==> src/rtl/fir_decim_pkg.sv <==
`default_nettype none
// ============================================================================
// Module      : fir_decim_pkg
// Description : Shared constants, state encoding and the saturation helper
//               for the FIR decimating output stage.
// Revision    : 1.0 - initial release
// ============================================================================
package fir_decim_pkg;

    // Width of the incoming FIR sample stream
    localparam int FIR_W = 16;

    // Output-stage state machine encoding
    typedef logic [0:0] state_t;
    localparam state_t FILL = 1'b0;
    localparam state_t RUN  = 1'b1;

    // Clamp a 17-bit signed value into the signed range of an out_w-bit word.
    // The result stays 17 bits wide; the caller keeps the low out_w bits.
    function automatic logic signed [FIR_W:0] saturate(
        input logic signed [FIR_W:0] x,
        input int                    out_w
    );
        logic signed [FIR_W:0] hi;
        logic signed [FIR_W:0] lo;
        hi = (FIR_W+1)'((1 << (out_w - 1)) - 1);
        lo = ~hi;
        if (x > hi) begin
            return hi;
        end else if (x < lo) begin
            return lo;
        end else begin
            return x;
        end
    endfunction

endpackage
`default_nettype wire

==> src/rtl/fir_decim_fifo.sv <==
`default_nettype none
// ============================================================================
// Module      : fir_decim_fifo
// Description : Synchronous FIFO with log2(DEPTH)+1 bit wrapping pointers.
//               A write while full is dropped unless a read happens in the
//               same cycle. No read-through bypass: a write into an empty
//               FIFO becomes visible the following cycle.
// Ports       : clk      - rising-edge clock
//               reset    - synchronous active-low reset (empties the FIFO)
//               wr_en    - write request
//               wr_data  - write data
//               full     - FIFO holds DEPTH entries
//               rd_en    - read request (pops the head when not empty)
//               rd_data  - head entry, zero when empty
//               empty    - FIFO holds no entries
// Revision    : 1.0 - initial release
// ============================================================================
module fir_decim_fifo
    import fir_decim_pkg::*;
#(
    parameter int WIDTH = 12,
    parameter int DEPTH = 8
) (
    input  logic             clk,
    input  logic             reset,
    input  logic             wr_en,
    input  logic [WIDTH-1:0] wr_data,
    output logic             full,
    input  logic             rd_en,
    output logic [WIDTH-1:0] rd_data,
    output logic             empty
);

    localparam int AW = $clog2(DEPTH);

    logic [AW:0]      r_wr_ptr;
    logic [AW:0]      r_rd_ptr;
    logic [WIDTH-1:0] r_mem [DEPTH];

    logic w_rd_go;
    logic w_wr_go;

    assign empty = (r_wr_ptr == r_rd_ptr);
    assign full  = (r_wr_ptr[AW] != r_rd_ptr[AW]) &&
                   (r_wr_ptr[AW-1:0] == r_rd_ptr[AW-1:0]);

    // A read in the same cycle frees a slot, so a write to a full FIFO succeeds
    assign w_rd_go = rd_en && !empty;
    assign w_wr_go = wr_en && (!full || w_rd_go);

    always_ff @(posedge clk) begin
        if (!reset) begin
            r_wr_ptr <= '0;
            r_rd_ptr <= '0;
        end else begin
            if (w_wr_go) begin
                r_wr_ptr <= r_wr_ptr + 1'b1;
            end
            if (w_rd_go) begin
                r_rd_ptr <= r_rd_ptr + 1'b1;
            end
        end
    end

    // Storage needs no reset: the pointers define which entries are live
    always_ff @(posedge clk) begin
        if (w_wr_go) begin
            r_mem[r_wr_ptr[AW-1:0]] <= wr_data;
        end
    end

    assign rd_data = empty ? '0 : r_mem[r_rd_ptr[AW-1:0]];

endmodule
`default_nettype wire

==> src/rtl/fir_decim_out.sv <==
`default_nettype none
// ============================================================================
// Module      : fir_decim_out
// Description : Output stage of the 13-tap FIR. Drops the first SKIP valid
//               samples after reset, keeps 1 of every DECIM thereafter,
//               scales by an arithmetic right shift of SHIFT, saturates to
//               OUT_W signed bits, and queues the result in a FIFO behind a
//               valid/ready interface.
//               Optional macro FIR_DECIM_ROUND_EN: round half-up before the
//               shift instead of truncating (floor).
// Ports       : clk        - rising-edge clock
//               reset      - synchronous active-low reset
//               din        - FIR output sample, two's complement
//               din_valid  - din carries a new sample
//               dout       - output sample, signed OUT_W bits
//               dout_valid - dout carries a sample
//               dout_ready - consumer accepts dout
//               ovf        - sticky: kept sample dropped on a full FIFO
//               sat        - sticky: kept sample was clamped
// Revision    : 1.0 - initial release
// ============================================================================
module fir_decim_out
    import fir_decim_pkg::*;
#(
    parameter int DECIM = 4,
    parameter int SKIP  = 12,
    parameter int SHIFT = 4,
    parameter int OUT_W = 12,
    parameter int DEPTH = 8
) (
    input  logic             clk,
    input  logic             reset,
    input  logic [FIR_W-1:0] din,
    input  logic             din_valid,
    output logic [OUT_W-1:0] dout,
    output logic             dout_valid,
    input  logic             dout_ready,
    output logic             ovf,
    output logic             sat
);

    localparam int PH_W = (DECIM > 1) ? $clog2(DECIM) : 1;
    localparam int SK_W = (SKIP > 0) ? $clog2(SKIP + 1) : 1;
    localparam logic [PH_W-1:0] PH_LAST = PH_W'(DECIM - 1);
    localparam logic [SK_W-1:0] SK_LAST = SK_W'((SKIP > 0) ? (SKIP - 1) : 0);

    state_t           r_state;
    logic [SK_W-1:0]  r_skip_cnt;
    logic [PH_W-1:0]  r_phase;
    logic             r_s_valid;
    logic [OUT_W-1:0] r_s_data;
    logic             r_ovf;
    logic             r_sat;

    logic                    w_run;
    logic                    w_keep;
    logic signed [FIR_W:0]   w_ext;
    logic signed [FIR_W:0]   w_pre;
    logic signed [FIR_W:0]   w_shift;
    logic signed [FIR_W:0]   w_clamp;
    logic                    w_clamped;
    logic                    w_full;
    logic                    w_empty;
    logic                    w_rd;
    logic [OUT_W-1:0]        w_rd_data;

    // ------------------------------------------------------------------
    // Sample selection. With SKIP=0 the FILL cycle right after reset
    // already behaves as RUN, so no sample is lost.
    // ------------------------------------------------------------------
    assign w_run  = (r_state == RUN) || (SKIP == 0);
    assign w_keep = din_valid && w_run && (r_phase == '0);

    always_ff @(posedge clk) begin
        if (!reset) begin
            r_state    <= FILL;
            r_skip_cnt <= '0;
            r_phase    <= '0;
        end else begin
            if (r_state == FILL) begin
                if (SKIP == 0) begin
                    r_state <= RUN;
                end else if (din_valid) begin
                    r_skip_cnt <= r_skip_cnt + 1'b1;
                    if (r_skip_cnt == SK_LAST) begin
                        r_state <= RUN;
                    end
                end
            end
            if (w_run && din_valid) begin
                r_phase <= (r_phase == PH_LAST) ? '0 : r_phase + 1'b1;
            end
        end
    end

    // ------------------------------------------------------------------
    // Scaling in 17 bits so the rounding offset cannot overflow
    // ------------------------------------------------------------------
    assign w_ext = $signed({din[FIR_W-1], din});

`ifdef FIR_DECIM_ROUND_EN
    generate
        if (SHIFT > 0) begin : g_round
            assign w_pre = w_ext + (FIR_W+1)'(1 << (SHIFT - 1));
        end else begin : g_no_round
            assign w_pre = w_ext;
        end
    endgenerate
`else
    assign w_pre = w_ext;
`endif

    assign w_shift   = w_pre >>> SHIFT;
    assign w_clamp   = saturate(w_shift, OUT_W);
    assign w_clamped = (w_clamp != w_shift);

    // ------------------------------------------------------------------
    // Scale/saturate register stage and sticky flags
    // ------------------------------------------------------------------
    assign w_rd = !w_empty && dout_ready;

    always_ff @(posedge clk) begin
        if (!reset) begin
            r_s_valid <= 1'b0;
            r_s_data  <= '0;
            r_sat     <= 1'b0;
            r_ovf     <= 1'b0;
        end else begin
            r_s_valid <= w_keep;
            if (w_keep) begin
                r_s_data <= w_clamp[OUT_W-1:0];
                if (w_clamped) begin
                    r_sat <= 1'b1;
                end
            end
            // Dropped only when full and no pop frees a slot this cycle
            if (r_s_valid && w_full && !w_rd) begin
                r_ovf <= 1'b1;
            end
        end
    end

    fir_decim_fifo #(
        .WIDTH (OUT_W),
        .DEPTH (DEPTH)
    ) u_fifo (
        .clk     (clk),
        .reset   (reset),
        .wr_en   (r_s_valid),
        .wr_data (r_s_data),
        .full    (w_full),
        .rd_en   (w_rd),
        .rd_data (w_rd_data),
        .empty   (w_empty)
    );

    assign dout       = w_rd_data;
    assign dout_valid = !w_empty;
    assign ovf        = r_ovf;
    assign sat        = r_sat;

endmodule
`default_nettype wire

==> config.mk <==
export PLATFORM = ihp-sg13g2
export DESIGN_NAME = fir_decim_out
export DESIGN_NICKNAME = d
export VERILOG_FILES = /design/src/rtl/fir_decim_pkg.sv /design/src/rtl/fir_decim_fifo.sv /design/src/rtl/fir_decim_out.sv
export SDC_FILE = /design/constraint.sdc
export NUM_CORES = 1
export LEC_CHECK = 0
export BUFFER_PORTS_ARGS = -buffer_cell sg13g2_buf_1
export CAP_MARGIN = 20
export CORE_MARGIN = 20
export CORE_UTILIZATION = 64
export DETAILED_ROUTE_END_ITERATION = 8
export GPL_TIMING_DRIVEN = 0
export HOLD_SLACK_MARGIN = 0.15
export PLACE_DENSITY = 0.86
export SYNTH_ARGS = -nofsm -noshare
export SYNTH_HDL_FRONTEND = slang
export SYNTH_HIERARCHICAL = 1
export SYNTH_SLANG_ARGS = --single-unit
==> constraint.sdc <==
create_clock -name clk -period 3.5 [get_ports clk]
set_input_delay 0.525 -clock clk [delete_from_list [all_inputs] [get_ports clk]]
set_output_delay 0.525 -clock clk [all_outputs]
set_load 0.01 [all_outputs]
# --- After elaboration in Yosys (flattened, before gate mapping) ---
# Memory sizes are Yosys's and may differ from the RTL's. A register that Yosys moved wholly into a read port is not among the register bits.
# Index checks and enable logic that the tools add are counted.
# W data, S select, Z words.
totals:
  reg_bits: 30
  ramBits: 96
  input_bits: 20
  output_inout_bits: 15
  elab_cells: 49
  memories: 1
mem_list:
  columns: ["memory", "depth", "width", "read_ports", "rd_ports_with_merged_regs", "write_ports", "line_no", "text"]
  rows:
  - ["u_fifo.r_mem", 8, 12, 1, 1, 1, "fir_decim_fifo.sv:38", "logic [WIDTH-1:0] r_mem [DEPTH];"]
classes:
  n_addsub: 4
  magnitude_cmp: 2
  eq_ne: 6
  n_mux: 11
  bitwise: 1
  n_reduce_logical: 15
op_table:
  columns: ["op", "count"]
  rows:
  - ["$mux W17", 2]
  - ["$ne A17 B12 Y1", 1]
  - ["$add A4 B1 Y4 const B", 3]
  - ["$gt A12 B12 Y1 const B", 1]
  - ["$lt A12 B12 Y1 const B", 1]
  - ["$mux W12", 1]
  - ["$logic_and A1 B1 Y1", 8]
  - ["$mux W3", 2]
  - ["$mux W1", 5]
  - ["$eq A4 B4 Y1", 1]
  - ["$eq A4 B4 Y1 const B", 1]
  - ["$reduce_and A2 Y1", 2]
  - ["$eq A3 B3 Y1", 1]
  - ["$logic_not A1 Y1", 3]
  - ["$add A2 B1 Y2 const B", 1]
  - ["$eq A2 B2 Y1 const B", 1]
  - ["$logic_not A2 Y1", 1]
  - ["$mux W2", 1]
  - ["$logic_or A1 B1 Y1", 1]
  - ["$ne A1 B1 Y1", 1]
  - ["$not A1 Y1", 1]

# --- Depth between registers and ports, before layout ---
depth:
  depth_word: 8
  mapped_depth: 12
  depth_no_buf: 7

# --- Hierarchy ---
# Netlist, hierarchy kept.
by_module_without_submodules:
  columns: ["mod", "n_inst", "cells_per_inst", "area_each_um2", "seq_area_each_um2"]
  rows:
  - ["fir_decim_fifo", 1, 363, 9422.2, 5241.8]
  - ["fir_decim_out", 1, 103, 1785.4, 1028.8]

# --- Worst setup path after synthesis ---
# Ideal clock, no wire load.
synth_timing:
  path_kind: "flip-flop to flip-flop"
  start: "reg u_fifo.r_wr_ptr[2]"
  end: "mem u_fifo.r_mem[5][10]"
  setup_time_ns: 0.122
  arrival_ns: 1.834
  required_ns: 3.378
  slack_ns: 1.543
  stages_incl_launch_ff: 13
  path_buffers: 5
  path_cell_list: "dfrbpq_1 > buf_16 > xor2_1 > nor4_2 > buf_2 > nor2b_1 > buf_1 > nand2b_1 > nor4_2 > or4_1 > buf_8 > buf_16 > mux2_1"
synth_between:
  elab_chain_len: 8
synth_lines:
  columns: ["element", "line_no", "text"]
  rows:
  - ["start, declared", "fir_decim_fifo.sv:36", "logic [AW:0] r_wr_ptr;"]
  - ["start signal, assigned", "fir_decim_fifo.sv:57", "r_wr_ptr <= r_wr_ptr + 1'b1;"]
  - ["$eq A4 B4 Y1", "fir_decim_fifo.sv:43", "assign empty = (r_wr_ptr == r_rd_ptr);"]
  - ["via w_empty", "fir_decim_out.sv:63", "logic w_empty;"]
  - ["$logic_not A1 Y1", "fir_decim_out.sv:120", "assign w_rd = !w_empty && dout_ready;"]
  - ["$logic_and A1 B1 Y1", "fir_decim_out.sv:120", null]
  - ["via w_rd", "fir_decim_out.sv:64", "logic w_rd;"]
  - ["$logic_and A1 B1 Y1", "fir_decim_fifo.sv:48", "assign w_rd_go = rd_en && !empty;"]
  - ["$logic_or A1 B1 Y1", "fir_decim_fifo.sv:49", "assign w_wr_go = wr_en && (!full || w_rd_go);"]
  - ["$logic_and A1 B1 Y1", "fir_decim_fifo.sv:49", null]
  - ["$mux W1", "fir_decim_fifo.sv:67", "if (w_wr_go) begin"]
  - ["$mux W1 (implied by the code)", "fir_decim_fifo.sv:68", "r_mem[r_wr_ptr[AW-1:0]] <= wr_data;"]
  - ["end, declared", "fir_decim_fifo.sv:38", null]
# The timed path passes the listed nets, and every way through them passes these cells.

# --- Worst setup path after layout ---
layout_timing:
  start: "reg u_fifo.r_wr_ptr[1]"
  end: "mem u_fifo.r_mem[5][10]"
# Same word-level chain as after synthesis.

==> flow_metrics.py <==
metrics = {
    "clock_network": {
        "numCtsBuffers": 49,
        "clockRootBuffer": "buf_4",
        "cts_resized": 0,
        "clkSinkCount": 128,
        "cts.clk_slew.worst_paths_ns": 0.04,
        "insertion_delay_ns": 0.43,
        "ctsLongestPathBuffers": 3,
        "post-cts-setup-buffers": 0,
        "htree_levels": 5,
        "ctsHoldBuffers": 0,
        "tritoncts": "done",
    },
    "power": {
        "peakVddDrop_v": 0.003862,
        "power_density_mw_per_mm2": 232.5,
        "switching_share_pct": 14.13,
        "p_sw_w": 0.0004390,
        "power.leakage_nw": 316.9,
        "clkPwrFrac_pct": 35.1,
        "power.internal_w": 0.002668,
        "p_seq_share_pct": 63.9,
        "p_comb_share_pct": 1.1,
    },
    "job": {
        "drv_cap": 0,
    },
    "critical_path": {
        "cpPeakStageDelay_ns": 0.41,
        "worst-setup-path-type": "reg -> reg",
        "required_ns": 3.81,
        "cp-end-kind": "register",
        "cpMaxStageDelayCell": "nor4_2",
        "crit_top_cell": "buf_1",
        "critPathTopFamily": "simple AND/OR/NAND/NOR gates",
        "startpoint_type": "register",
        "reg2reg_depth": 14,
        "crit_chain": "buf_16, buf_1, xor2_1, nor4_2, buf_2, nor2b_1, buf_1, nand2b_1, nor4_2, or4_1, buf_8, buf_16, buf_1, mux2_1",
        "crit_arrival_ns": 3.29,
        "timing.critical_path.buf_inv": 7,
        "worstPathMaxFanout": 8,
        "cp_num_cells": 14,
    },
    "placement": {
        "routabilityCongestion": 0.4907,
        "hpwl_mm": 13.98,
        "io_buffers": 29,
        "dp_slack_ns": 0.5845,
    },
    "global_route": {
        "grt_pass1_wl_mm": 30.25,
        "grtUsageTotal_pct": 9.241,
        "antenna_found_initial": 0,
        "overflow": 0,
        "grt_pass1_vias": 4331,
        "grt_max_degree": 17,
    },
    "drt": {
        "drt_wl_total_mm": 19.37,
        "dr.pass1.iters": 4,
        "drt_first_iter_violations": 160,
        "viasPerCell": 5.852,
        "routedWlPerCell_um": 27.91,
        "vias": 4061,
        "drc": 0,
        "ant_nets": 0,
    },
    "sta": {
        "maxSlewHeadroom_pct": 80.47,
        "max_slew.worst_pin.slew_ns": 0.4897,
        "fin_crit_sh_pct": 85.14,
        "drv_slew": 0,
        "rsz0062_at_grt": "false",
        "fmax_mhz": 335.6,
        "drv_fanout": 1,
        "worst_slack_ns": 0.5200,
        "setup_viol": 0,
        "fin_skew_ns": 0.006935,
        "finalSetupTns_ns": 0,
        "min_period_ns": 2.980,
        "hold_viol": 0,
    },
    "floorplanning": {
        "taps": 0,
        "coreArea_mm2": 0.01696,
        "die_area_mm2": 0.02970,
        "die_w_um": 172.3,
        "rows": 34,
        "ios": 35,
        "die_h_um": 172.3,
        "start_util_pct": 66.06,
    },
    "synthesis": {
        "avgSynthCellArea_um2": 24.05,
        "ys_warn_count": 4,
        "ys_seq_area_share_pct": 55.95,
        "synth-seq-cells": 128,
        "ys_types": 33,
        "syn_area_mm2": 0.01121,
        "netlist_instances": 466,
    },
    "status": {
        "status": "finished with violations",
        "violations": "fanout limit",
    },
    "min_path": {
        "hold_depth": 3,
        "hold_class": "in -> reg",
    },
    "cells_and_area": {
        "layout.nets": 716,
        "area_delta_synth_final_pct": 19.23,
        "drive_gt1_share_pct": 11.38,
        "fin_util_pct": 78.77,
        "antenna_cells": 0,
    },
}
-- final timing paths --
path	from	to	slack, ns
max	u_fifo/r_wr_ptr[1]	u_fifo/r_mem[5][10]	0.52
min	din[12]	r_s_data[8]	0.27
max reg2reg	u_fifo/r_wr_ptr[1]	u_fifo/r_mem[5][10]	0.52
min reg2reg	r_s_data[6]	r_s_data[6]	0.31
-- per-stage QoR --
stage | cells | total power (W) | area, um2 | hold slack [ns]
after floorplan | 592 | 0.002027 | 12120 | 0.2831
after global placement | 621 | 0.002034 | 12330 | 0.2938
after detailed placement | 645 | 0.002035 | 12510 | 0.3035
after CTS | 694 | 0.003104 | 13360 | 0.2581
after global routing | 694 | 0.003192 | 13360 | 0.2493
final | 694 | 0.003107 | 13360 | 0.2704
-- power groups by stage --
stage	Combinational, W	Sequential, W	Clock (W)
after floorplan	0.0000224	0.00200	0
after global placement	0.0000283	0.00201	0
after detailed placement	0.0000296	0.00201	0
after CTS	0.0000297	0.00198	0.00109
after global routing	0.0000389	0.00198	0.00117
final	0.0000334	0.00198	0.00109
-- cells by family after synthesis --
family | Yosys count | share of synthesized area, %
DFF | 128 | 55.95
muxes | 124 | 24.40
and+or+nand+nor | 91 | 7.836
buffers and inverters | 57 | 5.990
AOI/OAI and AO/OA | 52 | 4.209
xor gates and xnor gates | 11 | 1.425
other | 3 | 0.1943
-- cells in the mapped netlist --
master / n / area share (%)
nor4_1: 2 / 0.19
tielo: 1 / 0.065
buf_1: 26 / 1.7
nor3_1: 1 / 0.081
dfrbpq_1: 128 / 56
mux2_1: 97 / 16
xor2_1: 5 / 0.65
buf_8: 5 / 1.1
buf_4: 3 / 0.39
buf_16: 4 / 1.6
nor2b_1: 5 / 0.40
nand4_1: 8 / 0.78
or3_2: 1 / 0.13
nand3_1: 14 / 1.1
or2_1: 1 / 0.081
o21ai_1: 19 / 1.5
tiehi: 2 / 0.13
or3_1: 5 / 0.57
nor4_2: 3 / 0.58
xnor2_1: 6 / 0.78
inv_1: 9 / 0.44
or4_1: 1 / 0.13
nor3_2: 1 / 0.15
and2_1: 5 / 0.40
buf_2: 10 / 0.81
mux2_2: 3 / 0.53
nor2_1: 9 / 0.58
nand3b_1: 1 / 0.11
nand2_1: 18 / 1.2
mux4_1: 24 / 8.2
nand2b_1: 15 / 1.2
a21oi_1: 33 / 2.7
and4_1: 1 / 0.13
-- metal layers --
metal / routed length, um / track usage (%) / vias up
Metal1: - / - / 2125
Metal2: 10660 / 23.69 / 1864
Metal3: 8260 / 14.35 / 72
Metal4: 446 / 0 / 0
Metal5: 0 / 0 / -
-- cell type report --
cell class                      count  area [um2]
Timing Repair Buffer               53       384.7
Fill cell                         619        3602
Clock buffer                       49       856.4
Buffer                             48       622.3
Inverter                            9       48.99
Sequential cell                   128        6271
Tie cell                          129       936.2
Multi-Input combinational cell    278        4244
-- cells in the final DEF, fill, tap and decap left out, types with 6 or more instances in the layout --
cell / instances
a21oi_1: 33
buf_1: 79
buf_2: 10
buf_4: 36
buf_8: 21
dfrbpq_1: 128
inv_1: 9
mux2_1: 97
mux4_1: 24
nand2_1: 18
nand2b_1: 15
nand3_1: 14
nand4_1: 8
nor2_1: 9
o21ai_1: 19
tiehi: 128
xnor2_1: 6
-- sequential cells by signal, indices dropped and copies added (netlist names), named ones only --
name / count
u_fifo/r_rd_ptr: 4
r_skip_cnt: 4
ovf: 1
r_phase: 2
r_s_data: 12
r_s_valid: 1
u_fifo/r_mem: 96
u_fifo/r_wr_ptr: 4
r_state: 1
-- worst register-to-register path, stage delays in order, from the launching register on --
cell and delay, ns:
dfrbpq_1 0.21, buf_16 0.09, buf_1 0.18, xor2_1 0.21, nor4_2 0.41, buf_2 0.22
nor2b_1 0.09, buf_1 0.14, nand2b_1 0.12, nor4_2 0.31, or4_1 0.20, buf_8 0.09
buf_16 0.07, buf_1 0.28, mux2_1 0.25
Power figures use the tool's default switching activity.
